`config.mk`:
```
export PLATFORM = ihp-sg13g2
export DESIGN_NAME = control_sequencer
export DESIGN_NICKNAME = d
export VERILOG_FILES = /design/src/rtl/cpu_pkg.sv /design/src/rtl/mem_wait_timer.sv /design/src/rtl/control_sequencer.sv
export SDC_FILE = /design/constraint.sdc
export NUM_CORES = 1
export LEC_CHECK = 0
export BUFFER_PORTS_ARGS = -buffer_cell sg13g2_buf_4
export CORE_MARGIN = 22
export CORE_UTILIZATION = 35
export CTS_BUF_LIST = sg13g2_buf_16
export CTS_CLUSTER_SIZE = 8
export DETAILED_ROUTE_END_ITERATION = 10
export PLACE_DENSITY = 0.57
export SYNTH_ARGS = -nofsm -noshare
export SYNTH_HDL_FRONTEND = slang
export SYNTH_SLANG_ARGS = --single-unit
```
`constraint.sdc`:
```
create_clock -name clock -period 2.5 [get_ports clock]
set_input_delay 0.125 -clock clock [delete_from_list [all_inputs] [get_ports clock]]
set_output_delay 0.125 -clock clock [all_outputs]
set_load 0.02 [all_outputs]
```
`src/rtl/cpu_pkg.sv`:
```
// Shared constants for the CPU control path: opcodes, ALU codes, sequencer states and fault codes.
package cpu_pkg;

   localparam logic [4:0] OP_LD   = 5'h00;
   localparam logic [4:0] OP_LDI  = 5'h01;
   localparam logic [4:0] OP_ST   = 5'h02;
   localparam logic [4:0] OP_ADD  = 5'h03;
   localparam logic [4:0] OP_SUB  = 5'h04;
   localparam logic [4:0] OP_AND  = 5'h05;
   localparam logic [4:0] OP_OR   = 5'h06;
   localparam logic [4:0] OP_ADDI = 5'h0C;
   localparam logic [4:0] OP_NOP  = 5'h19;
   localparam logic [4:0] OP_HALT = 5'h1A;

   localparam logic [3:0] ALU_ADD = 4'h0;
   localparam logic [3:0] ALU_SUB = 4'h1;
   localparam logic [3:0] ALU_AND = 4'h2;
   localparam logic [3:0] ALU_OR  = 4'h3;

   localparam logic [1:0] FAULT_NONE    = 2'b00;
   localparam logic [1:0] FAULT_ILLEGAL = 2'b01;
   localparam logic [1:0] FAULT_TIMEOUT = 2'b10;

   typedef enum logic [3:0] {
      ST_IDLE, ST_T0, ST_T1, ST_T2, ST_T3, ST_T4, ST_T5, ST_T6, ST_T7, ST_HALT
   } state_e;

   typedef enum logic [2:0] {
      CLS_ALU, CLS_ADDI, CLS_LDI, CLS_LD, CLS_ST, CLS_NOP, CLS_HALT, CLS_BAD
   } op_class_e;

   function automatic op_class_e classify(input logic [4:0] op);
      op_class_e cls;
      case (op)
         OP_ADD, OP_SUB, OP_AND, OP_OR: cls = CLS_ALU;
         OP_ADDI:                       cls = CLS_ADDI;
         OP_LDI:                        cls = CLS_LDI;
         OP_LD:                         cls = CLS_LD;
         OP_ST:                         cls = CLS_ST;
         OP_NOP:                        cls = CLS_NOP;
         OP_HALT:                       cls = CLS_HALT;
         default:                       cls = CLS_BAD;
      endcase
      return cls;
   endfunction

   function automatic logic [3:0] alu_code(input logic [4:0] op);
      logic [3:0] code;
      case (op)
         OP_SUB:  code = ALU_SUB;
         OP_AND:  code = ALU_AND;
         OP_OR:   code = ALU_OR;
         default: code = ALU_ADD;
      endcase
      return code;
   endfunction

endpackage

```
`src/rtl/mem_wait_timer.sv`:
```
// Counts cycles spent waiting on mem_ready; expired_o flags the last allowed wait cycle.
module mem_wait_timer #(
   parameter int MEM_TIMEOUT = 15
) (
   input  logic clock,
   input  logic reset_n,
   input  logic clear_i,
   input  logic enable_i,
   output logic expired_o
);

   localparam int W = $clog2(MEM_TIMEOUT + 1);
   localparam logic [W-1:0] LAST = W'(MEM_TIMEOUT - 1);

   logic [W-1:0] count_q, count_d;

   always_ff @(posedge clock or negedge reset_n) begin
      if (!reset_n) begin
         count_q <= '0;
      end else begin
         count_q <= count_d;
      end
   end

   // Clear wins so the count restarts on every state change, including the timeout exit.
   always_comb begin
      count_d = count_q;
      if (clear_i) begin
         count_d = '0;
      end else if (enable_i) begin
         count_d = count_q + W'(1);
      end
   end

   assign expired_o = (count_q == LAST);

endmodule

```
`src/rtl/control_sequencer.sv`:
```
// Multi-cycle fetch/decode/execute control FSM with memory handshake and fault capture.
module control_sequencer
   import cpu_pkg::*;
#(
   parameter int MEM_TIMEOUT = 15
) (
   input  logic       clock,
   input  logic       reset_n,
   input  logic       run,
   input  logic [4:0] ir_opcode,
   input  logic       mem_ready,
   output logic       pc_out,
   output logic       mar_in,
   output logic       inc_pc,
   output logic       pc_in,
   output logic       z_in,
   output logic       zlow_out,
   output logic       y_in,
   output logic       ir_in,
   output logic       mdr_out,
   output logic       c_out,
   output logic       mem_read,
   output logic       mem_write,
   output logic       mdr_in,
   output logic       gra,
   output logic       grb,
   output logic       grc,
   output logic       rin,
   output logic       rout,
   output logic       baout,
   output logic [3:0] alu_op,
   output logic       halted,
   output logic [1:0] fault
);

   state_e     state_q, state_d;
   logic [1:0] fault_q, fault_d;
   op_class_e  op_cls;
   state_e     done_state;
   logic       in_wait;
   logic       hold;
   logic       wait_expired;
   logic       timer_clear;

   assign op_cls     = classify(ir_opcode);
   assign done_state = run ? ST_T0 : ST_IDLE;
   assign in_wait    = (state_q == ST_T1)
                     | ((state_q == ST_T6) && (op_cls == CLS_LD))
                     | ((state_q == ST_T7) && (op_cls == CLS_ST));
   assign hold        = in_wait & ~mem_ready;
   assign timer_clear = (state_d != state_q);

   mem_wait_timer #(
      .MEM_TIMEOUT(MEM_TIMEOUT)
   ) u_wait_timer (
      .clock     (clock),
      .reset_n   (reset_n),
      .clear_i   (timer_clear),
      .enable_i  (hold),
      .expired_o (wait_expired)
   );

   always_ff @(posedge clock or negedge reset_n) begin
      if (!reset_n) begin
         state_q <= ST_IDLE;
         fault_q <= FAULT_NONE;
      end else begin
         state_q <= state_d;
         fault_q <= fault_d;
      end
   end

   always_comb begin
      state_d = state_q;
      fault_d = fault_q;
      case (state_q)
         ST_IDLE: if (run) state_d = ST_T0;
         ST_T0:   state_d = ST_T1;
         ST_T1: begin
            if (mem_ready) begin
               state_d = ST_T2;
            end else if (wait_expired) begin
               state_d = ST_HALT;
               fault_d = FAULT_TIMEOUT;
            end
         end
         ST_T2: begin
            case (op_cls)
               CLS_NOP:  state_d = done_state;
               CLS_HALT: state_d = ST_HALT;
               CLS_BAD: begin
                  state_d = ST_HALT;
                  fault_d = FAULT_ILLEGAL;
               end
               default:  state_d = ST_T3;
            endcase
         end
         ST_T3: state_d = ST_T4;
         ST_T4: state_d = ST_T5;
         ST_T5: state_d = (op_cls == CLS_LD || op_cls == CLS_ST) ? ST_T6 : done_state;
         ST_T6: begin
            if (op_cls == CLS_ST || mem_ready) begin
               state_d = ST_T7;
            end else if (wait_expired) begin
               state_d = ST_HALT;
               fault_d = FAULT_TIMEOUT;
            end
         end
         ST_T7: begin
            if (op_cls == CLS_LD || mem_ready) begin
               state_d = done_state;
            end else if (wait_expired) begin
               state_d = ST_HALT;
               fault_d = FAULT_TIMEOUT;
            end
         end
         ST_HALT: state_d = ST_HALT;
         default: state_d = ST_IDLE;
      endcase
   end

   always_comb begin
      pc_out    = 1'b0;
      mar_in    = 1'b0;
      inc_pc    = 1'b0;
      pc_in     = 1'b0;
      z_in      = 1'b0;
      zlow_out  = 1'b0;
      y_in      = 1'b0;
      ir_in     = 1'b0;
      mdr_out   = 1'b0;
      c_out     = 1'b0;
      mem_read  = 1'b0;
      mem_write = 1'b0;
      mdr_in    = 1'b0;
      gra       = 1'b0;
      grb       = 1'b0;
      grc       = 1'b0;
      rin       = 1'b0;
      rout      = 1'b0;
      baout     = 1'b0;
      alu_op    = ALU_ADD;
      halted    = 1'b0;
      case (state_q)
         ST_T0: begin
            pc_out = 1'b1;
            mar_in = 1'b1;
            inc_pc = 1'b1;
            z_in   = 1'b1;
         end
         ST_T1: begin
            zlow_out = 1'b1;
            pc_in    = 1'b1;
            mem_read = 1'b1;
         end
         ST_T2: begin
            mdr_out = 1'b1;
            ir_in   = 1'b1;
         end
         // Address-forming opcodes take the base through baout so R0 reads as zero.
         ST_T3: begin
            grb  = 1'b1;
            y_in = 1'b1;
            if (op_cls == CLS_LD || op_cls == CLS_ST || op_cls == CLS_LDI) begin
               baout = 1'b1;
            end else begin
               rout = 1'b1;
            end
         end
         ST_T4: begin
            z_in = 1'b1;
            if (op_cls == CLS_ALU) begin
               grc    = 1'b1;
               rout   = 1'b1;
               alu_op = alu_code(ir_opcode);
            end else begin
               c_out = 1'b1;
            end
         end
         ST_T5: begin
            zlow_out = 1'b1;
            if (op_cls == CLS_LD || op_cls == CLS_ST) begin
               mar_in = 1'b1;
            end else begin
               gra = 1'b1;
               rin = 1'b1;
            end
         end
         ST_T6: begin
            if (op_cls == CLS_ST) begin
               gra    = 1'b1;
               rout   = 1'b1;
               mdr_in = 1'b1;
            end else begin
               mem_read = 1'b1;
            end
         end
         ST_T7: begin
            if (op_cls == CLS_ST) begin
               mem_write = 1'b1;
            end else begin
               mdr_out = 1'b1;
               gra     = 1'b1;
               rin     = 1'b1;
            end
         end
         ST_HALT: halted = 1'b1;
         default: ;
      endcase
      mdr_in = mdr_in | (mem_read & mem_ready);
   end

   assign fault = fault_q;

endmodule
```
=== Yosys cells after proc, flatten, opt, wreduce, memory -nomap -nowiden ===
Memories as Yosys holds them, arrays and structs flattened.
Index checks and enable logic that the tools add are counted.

* ROM bits: 96
* Register bits after elaboration: 10
* Memories: 1
* Logic and storage cells: 95
* Input port bits: 9
* Output and inout bits: 26

{| class="wikitable"
|+ Memories
! name !! words !! bits a word !! rd ports !! clocked after memory_dff !! write ports !! RTL line !! RTL
|-
| (no name shown) || 32 || 3 || 1 || 0 || 0 || cpu_pkg.sv:34 || <nowiki>case (op)</nowiki>
|}

* Add/sub/neg operators: 1
* Eq/ne operators: 24
* Multiplexer cells: 46
* Reductions and logical operators: 14
* Bitwise operators: 6

{| class="wikitable"
|+ Operators with widths
! kind !! count
|-
| $pmux W4 S10 || 1
|-
| $mux W4 || 7
|-
| $mux W1 || 21
|-
| $eq A4 B3 Y1 const B || 4
|-
| $eq A5 B3 Y1 const B || 3
|-
| $mux W2 || 7
|-
| $eq A3 B3 Y1 const B || 4
|-
| $eq A4 B4 Y1 const B || 3
|-
| $eq A4 B2 Y1 const B || 2
|-
| $ne A2 B2 Y1 const B || 4
|-
| $pmux W1 S2 || 4
|-
| $pmux W2 S4 || 1
|-
| $pmux W4 S2 || 1
|-
| $eq A3 B2 Y1 const B || 2
|-
| $pmux W1 S3 || 2
|-
| $pmux W2 S3 || 1
|-
| $reduce_or A2 Y1 || 3
|-
| $reduce_and A5 Y1 || 1
|-
| $add A4 B1 Y4 const B || 1
|-
| $eq A4 B1 Y1 const B || 1
|-
| $logic_not A4 Y1 || 1
|-
| $logic_or A1 B1 Y1 || 4
|-
| $ne A4 B4 Y1 || 1
|-
| $reduce_bool A4 Y1 || 1
|-
| 7 further kinds || 11
|}

=== Logic depth before layout (Yosys ltp) ===
Gate-level depths: netlist (run 1).
An unclocked memory read counts as a cell.

* Depth in word-level cells: 8
* Gate-level depth with buffers: 9

=== Hierarchy ===
A second synthesis (run 1) with hierarchy kept.

* Cells, all modules: 169
* Area total of the unflattened synthesis: 2039.1 µm²

{| class="wikitable"
|+ Modules (own cells, without submodules)
! module !! area an instance (µm²) !! times used !! cells an instance
|-
| control_sequencer || 1708.9 || 1 || 152
|-
| mem_wait_timer || 330.2 || 1 || 17
|}

=== Worst setup path after synthesis (run 1) ===
No wires, ideal clock.

* Path type: register to register
* Start point: register state_q[0]
* End point: register u_wait_timer.count_q[0]
* Arrival: 1090 ps
* Cell stages (with the launch flop): 9
* Path buffers: 1
* Path slack: 1280 ps
* Library setup time: 130 ps
* Required time: 2370 ps
* Cell sequence: dfrbpq_1 -> or2_1 -> or2_1 -> buf_1 -> o21ai_1 -> o21ai_1 -> nand4_1 -> xnor2_1 -> nor3_1

* Elaborated cells on any way between the ends: 24
* Classes of those cells: eq/ne (10); mux (7); bitwise (3); reduce/logical (4)

{| class="wikitable"
|+ RTL lines
! item !! RTL line !! RTL
|-
| start, declared || control_sequencer.sv:36 || <nowiki>state_e state_q, state_d;</nowiki>
|-
| start signal, assigned || control_sequencer.sv:68 || <nowiki>state_q <= state_d;</nowiki>
|-
| $mux W4 || control_sequencer.sv:82, control_sequencer.sv:104, control_sequencer.sv:112 ||
|-
| $mux W4 (on tied branches) || control_sequencer.sv:110, control_sequencer.sv:80, control_sequencer.sv:102 ||
|-
| $pmux W4 S10 * || control_sequencer.sv:76 || <nowiki>case (state_q)</nowiki>
|-
| named net state_d[0] || control_sequencer.sv:36 ||
|-
| $ne A4 B4 Y1 * || control_sequencer.sv:51 || <nowiki>assign timer_clear = (state_d != state_q);</nowiki>
|-
| $mux W4 / $reduce_bool A2 Y1 (equally long branches) || - ||
|-
| end signal, assigned || mem_wait_timer.sv:21 || <nowiki>count_q <= count_d;</nowiki>
|-
| end, declared || mem_wait_timer.sv:15 || <nowiki>logic [W-1:0] count_q, count_d;</nowiki>
|}

Mark *: on every way through the listed nets, which the timed path passes. The rest lies on a longest branch.
A chain may end at the register's enable or synchronous reset.

=== Worst setup path after layout (run 1) ===
* Start point: register state_q[2]
* End point: register u_wait_timer.count_q[3]

* Longest elaborated chain between the ends: 6
* Elaborated cells on any way between the ends: 24
* Classes of those cells: eq/ne (10); mux (7); bitwise (3); reduce/logical (4)

{| class="wikitable"
|+ Ends and longest elaborated chain
! item
|-
| parallel branches: the longest is 6 deep, another holds $pmux W4 S10
|}

Parallel ways; which one is timed is not known.

==> run summary, run 1 <==
The worst path needs between 1.5 and 2 ns of the cycle, external delays included. STA classifies the critical path startpoint as a flip-flop. In the routed layout, each cell is associated on average with a via count of 6.46.

The part of the cycle the worst path needs is between 60% and 70%. The relative area change from synthesis to final layout is 25.0%. After floorplanning, the core was divided into 19 placement rows. The core box area is 0.00538 mm2. CTS saw 10 sinks. The fraction of final layout cells with drive strength greater than 1 came out at between 10% and 20%.

During I/O placement, the number of pins put on the boundary was 35. TritonCTS created 3 clock buffers. The initial utilization of the core area, before any placement, comes to approximately 37%. The normalized max-slew margin came out at 85.4%. The number of max-fanout violations in the final report was 0. The routability congestion estimate is between 0.5 and 0.6.

The depth of the CTS H-tree is 1. The final count of hold timing violations was 0. Along the worst path, the maximum fanout reaches 8.

Sorting the synthesized cells by how often they occur yields nor2_1, a21oi_1, nand2b_1, o21ai_1, nor3_1. IR analysis of the VDD net gives a maximum drop of 2730 uV. The number of buffers inserted for hold repair after clock tree synthesis is 0. The number of instances resized during post-cts repair came out at 0. The post-CTS setup-driven buffer insertion count came out at 0. The number of setup violations in the final report is 0. The via count of the first global-routing pass is 1244.

The y dimension of the die is about 120 um. The post-synthesis sequential area ratio came out at 24.9%. The most common cell in the synthesized netlist is nor2_1. The most common flop cell mapped by yosys is dfrbpq_1. The global-route wire length before repair is 7820 um. The count of inserted tapcells is 0. The critical path goes through buf_1 -> nand2b_1 -> nor3_1 -> o21ai_1 -> a21oi_1 -> nand3_1 -> xor2_1 -> nor3_1. The CTS clock-pin slew for the worst setup and hold paths came out at around 0.020 ns. The largest individual stage delay along the critical path comes from the cell dfrbpq_1.

The path class of the tightest hold or removal check is input port to async pin. The number of buffers on the longest clock path came out at 2. The first TritonRoute pass finished after 4 iterations. The tool flagged a number of max-cap violations equal to 0. The number of DRC markers after the initial detailed-route iteration is 92.

After filler insertion, the fill cell instance count of the layout stands at 360. For this run, the slowest stage of the critical path takes 0.23 ns. The die footprint is around 0.014 mm2. The mapped cell area is 0.00197 mm2. The number of antenna violations at the first check in global routing is 0. The number of distinct library cell variants in the gate-level netlist after synthesis is 30. The aggregate routed wire length came out at 4860 um. Detailed placement finished with a half-perimeter wire length of slightly above 4000 um. The TritonCTS clock tree is built. The worst clock skew came out at between 0.0005 and 0.0006 ns.

The cell family contributing the most delay on the critical path is simple AND/OR/NAND/NOR gates. For this run, the post-layout net count is 202. After synthesis, the cell types taking the most area are dfrbpq_1, nor2_1, a21oi_1, nand2b_1, o21ai_1.

The arrival time of data at the critical path endpoint came out at approximately 1.5 ns. The critical path starts at state_q[2]$_DFF_PN0_. The synthesis-stage register bit count is 10. The global-route usage over all layers is 4.84%. The clock network latency to the later pin of the worst-skew pair came out at 0.12 ns. Of all cell types, the one taking the most synthesized area is dfrbpq_1. The overall overflow remaining after global route came out at 0. The x dimension of the die is 119 um. The number of buffers and inverters on the critical path is 1. The aggregate negative setup slack came out at 0 ns. The data required time of the critical path came out at roughly 2.5 ns.

The count of buffers from port buffering is 32. The achievable frequency came out at 653 MHz. For this run, the number of Yosys warnings is 1. In this run the critical register-to-register path is launched from state_q[2]$_DFF_PN0_. The pin count of the biggest net entering global routing came out at 9. In the routed design, unresolved DRC markers number 0. Setup repair after global routing left no endpoint under its margin. The number of inserted diodes came out at 0. The static leakage power is 194 nW. The critical path is of the flip-flop to flip-flop type. The run finished with clean final reports.

After detailed routing, the average wire length per cell comes to between 20 and 30 um. Clock tree synthesis selected as its root buffer the cell buf_16. The final route contains 1233 vias. The setup slack after layout came out at 0.968 ns.

The cell count after synthesis came out at 160. The most frequent cell on the critical path is nor3_1. The placement-stage worst setup slack is 0.952 ns. The detail route stage leaves a number of antenna-violating nets equal to 0. Power spread over the standard cell area amounts to 421 mW/mm2.

The top cell type by area accounts for 24.9% of the synthesized area. For the pin with the worst max-slew slack, the measured transition is 0.366 ns. The final max-slew violation count came out at 0. The mean area per synthesized cell is 12.3 um2.

STA classifies the critical path endpoint as a flip-flop.
-- cell families after synthesis --
logic type	Yosys count	share of synthesized area, %
and+or+nand+nor	77	35.9
other	1	0.369
DFF	10	24.9
buffers and inverters	24	11.9
xor gates and xnor gates	6	4.43
AOI/OAI and AO/OA	42	22.5
-- power breakdown --
group          internal (mW)  switching [mW]
clock network          0.174          0.0519
registers              0.279          0.0316
logic                  0.214           0.284
-- area by class of cell --
class	instances	area [um2]	area share, %
clock buffer	3	136	5.54
multi-input combinational	125	1240	50.3
sequential	10	490	19.9
tie	2	14.5	0.590
timing repair buffer	40	523	21.3
inverter	11	59.9	2.44
-- flip-flops by register name, indices dropped and copies added (netlist names) --
signal and count:
state_q 4, u_wait_timer.count_q 4, fault 2
-- worst reg2reg max path: stages, from the launching register on --
cell and delay, ns:
dfrbpq_1 0.23, buf_1 0.18, nand2b_1 0.16, nor3_1 0.17
o21ai_1 0.12, a21oi_1 0.19, nand3_1 0.14, xor2_1 0.12
nor3_1 0.10
-- layer usage --
layer / global-route usage [%] / routed length (um) / vias to the layer above
Metal1: - / - / 621
Metal2: 12.3 / 2520 / 586
Metal3: 7.64 / 2230 / 26
Metal4: 0 / 105 / 0
Metal5: 0 / 0 / -
-- placed cells by master (no fill, tap or decap) --
cell / n
nand2_1: 6
nand2b_1: 14
nor3_1: 12
inv_1: 11
a21oi_1: 14
nor4_1: 2
o21ai_1: 13
and2_1: 3
buf_1: 8
and3_1: 2
or2_1: 6
a22oi_1: 2
buf_16: 3
a221oi_1: 6
dfrbpq_1: 10
nor4_2: 1
nand4_1: 3
a21o_1: 7
nand3_1: 2
nor2_1: 19
buf_4: 32
and4_1: 1
tielo: 2
nand3b_1: 3
xnor2_1: 4
nor2b_1: 1
xor2_1: 2
or3_1: 2
-- path summary, 6_finish.rpt --
check	endpoint	slack (ns)	depth (start not counted)
hold / removal	u_wait_timer.count_q[3]$_DFFE_PN0P_	0.19	1
min in group clock	state_q[0]$_DFF_PN0_	0.26	3
setup / recovery	u_wait_timer.count_q[3]$_DFFE_PN0P_	0.97	8
max in group asynchronous	state_q[1]$_DFF_PN0_	2.04	2
setup reg to reg	u_wait_timer.count_q[3]$_DFFE_PN0P_	0.97	8
hold reg to reg	fault[1]$_DFFE_PN0P_	0.29	2
-- per-stage QoR --
stage / instance area, um2 / utilization (%) / power [mW] / cells / hold WS [ns]
2_1_floorplan: 1970 / - / 0.617 / 161 / 0.222
3_3_place_gp: 2320 / 43.2 / 0.812 / 188 / 0.284
3_5_place_dp: 2320 / 43.2 / 0.815 / 188 / 0.289
4_1_cts: 2460 / 45.7 / 1.04 / 191 / 0.191
5_1_grt: 2460 / 45.7 / 1.10 / 191 / 0.194
6_report: 2460 / 45.7 / 1.03 / 191 / 0.192
Power figures use the tool's default switching activity.
==> run 2, diff against run 1 <==
PLACE_DENSITY = 0.59   (was 0.57)
clock period = 1.2 ns   (was 2.5 ns; I/O delays follow)
==> run summary, run 2 (synthesis results as in run 1) <==
In the layout the commonest cells are buf_1, buf_4, nor2_1. The Metal2 wire length came out at 3250 um. The checks that failed: negative setup slack. The category of the worst setup path launch point is a flip-flop. The CTS clock-pin slew for the worst setup and hold paths is 0.02 ns. STA classifies the critical path endpoint as a flip-flop. Setup repair after global routing could not meet its margin everywhere. The final max-slew violation count is 0. Relative to the synthesized area, the layout overhead comes to 57.0%. The number of max-fanout violations in the final report was 0.

The number of vias after detailed routing is 1395. In this run the critical register-to-register path is launched from state_q[3]$_DFF_PN0_. The post-route cell area is roughly 0.003 mm2. The global-route wire length before repair came out at 8910 um. The number of sinks handled by clock tree synthesis is 10. The aggregate routed wire length came out at 5670 um. Data on the critical path arrives at its endpoint at 1.27 ns. The count of antenna-violating nets left after detailed routing came out at 0. TritonCTS built the clock tree. The number of nets in the layout is approximately 270. The area used by sequential logic in the layout is 497 um2. The y dimension of the die is 119 um. In this run the number of H-tree levels came out at 1.

The library cell used most frequently in the layout, excluding fill and tap cells, is buf_1. The worst clock skew came out at 0.00147 ns. The number of cells in the design after placement is between 200 and 250. Buffers placed on the I/O ports in this run total 32.

The routed wire length per instance came out at 22.2 um. The floorplan has 19 rows. The overall overflow remaining after global route is 0.

The Metal3 layer wire length in the routed design came out at between 2000 and 2500 um. The via count of the first global-routing pass came out at 1432. The count of inserted tapcells came out at 0. The run finished, with violations left. The final count of hold timing violations was 0. The path class of the tightest hold or removal check is input port to async pin. The final period demand of the worst path came out at between 1 and 1.5 ns.

The final standard cell count with taps included and fillers excluded came out at 255. The number of inserted filler cells in the final layout came out at 323. The number of antenna violations at the first check in global routing is 0. The placement-stage worst setup slack is -0.129 ns.

The repair_antennas step left the layout with diodes totalling 0. The global-route usage over all layers is 5.49%. Dividing the detail-routed via count by the number of cells gives about 5.5. In this run the horizontal extent of the chip is 119 um. The detailed-routed wire length on Metal4 is 73 um. The routability congestion estimate is about 0.52. The number of buffers created by CTS is 3. The hold slack came out at between 0.1 and 0.15 ns. For this design the ratio of total power to cell area is 837 mW/mm2. In the final layout, the share of cells above drive strength 1 is 25.1%.

The combined area of the multi-input logic cells is 0.00131 mm2. The boundary pin count is 35. The part of the cycle the worst path needs came out at 107%. The clock network latency to the later pin of the worst-skew pair came out at 0.12 ns. Derived from the worst setup path, the maximum achievable clock frequency is 776 MHz. The tree is rooted in a buf_16.

In this run the tightest slew margin relative to its limit is 87.8%. Entering global routing, the biggest net connects 9 pins. In this run the worst setup path begins at state_q[3]$_DFF_PN0_. The number of setup violations in the final report came out at 7. Along the worst path, the maximum fanout reaches 8. The max-capacitance violation count came out at 0.

The first routing iteration left 108 violations. The DRC violation count after routing came out at 0. VDD sags by at most approximately 4000 uV. STA puts the critical path data required time at 1.18 ns.

The actual slew at the worst max-slew pin came out at 0.306 ns. The initial standard-cell utilization of the core is between 30% and 40%. The post-DP HPWL came out at between 4000 and 5000 um. The static leakage power came out at 162 nW. The core box area is roughly 0.0054 mm2. The pre-antenna-repair detailed-routing pass consisted of 4 iterations. The setup slack after layout is -0.0881 ns.

The die footprint came out at between 0.01 and 0.015 mm2. The longest clock path from root to sink contains 2 buffers. The total placed instance area is 0.00271 mm2. The type of the worst setup path is flip-flop to flip-flop.
[run 2: cell type report]
type	instances	area share, %
Multi-Input combinational cell	125	42.4
Timing Repair Buffer	104	34.5
Sequential cell	10	16.1
Clock buffer	3	4.41
Inverter	11	2.12
Tie cell	2	0.470
[run 2: final timing paths]
path                                                       endpoint  slack, ns  cells after the start
worst max-delay path            u_wait_timer.count_q[0]$_DFFE_PN0P_      -0.09                      7
worst min-delay path                           fault[1]$_DFFE_PN0P_       0.12                      1
worst max register to register  u_wait_timer.count_q[0]$_DFFE_PN0P_      -0.09                      7
worst min register to register                 fault[1]$_DFFE_PN0P_       0.29                      2
max in group asynchronous       u_wait_timer.count_q[3]$_DFFE_PN0P_       0.80                      2
min in group clock                             state_q[0]$_DFF_PN0_       0.20                      3
[run 2: layer usage]
layer   global-route usage, %  vias up  part of all wire (%)
Metal5                      0        -                     0
Metal4                      0        0                   1.3
Metal3                   8.20       23                    41
Metal2                   14.6      623                    57
Metal1                      -      749                     -
[run 2: what timing repair did]
| item | CTS | global route |
|---|---|---|
| gates resized for setup | 14 | 17 |
| pin swaps | 12 | 15 |
| setup buffers | 9 | 6 |
| hold buffers | 0 | 0 |
| endpoints found under the setup margin | 10 | 16 |
[run 2: critical path, cell delays in order (launching register included)]
cell and delay, ns:
dfrbpq_2 0.22, buf_1 0.10, or3_1 0.14, nor2_1 0.08, a21oi_2 0.11, nand4_1 0.19, xnor2_1 0.19, nor3_1 0.12
[run 2: where the power goes]
part	internal [mW]	switching (mW)	total, mW
Combinational	0.723	0.739	1.46
Clock	0.363	0.103	0.466
Sequential	0.592	0.0656	0.657
[run 2: through the flow]
stage          util, %  setup TNS, ns  power [mW]
3_5_place_dp      50.5         -0.578        1.88
4_1_cts           55.6         -0.110        2.47
2_1_floorplan        -              0        1.29
6_report          57.4         -0.373        2.59
3_3_place_gp      50.5         -0.370        1.85
5_1_grt           57.4          -1.25        2.74
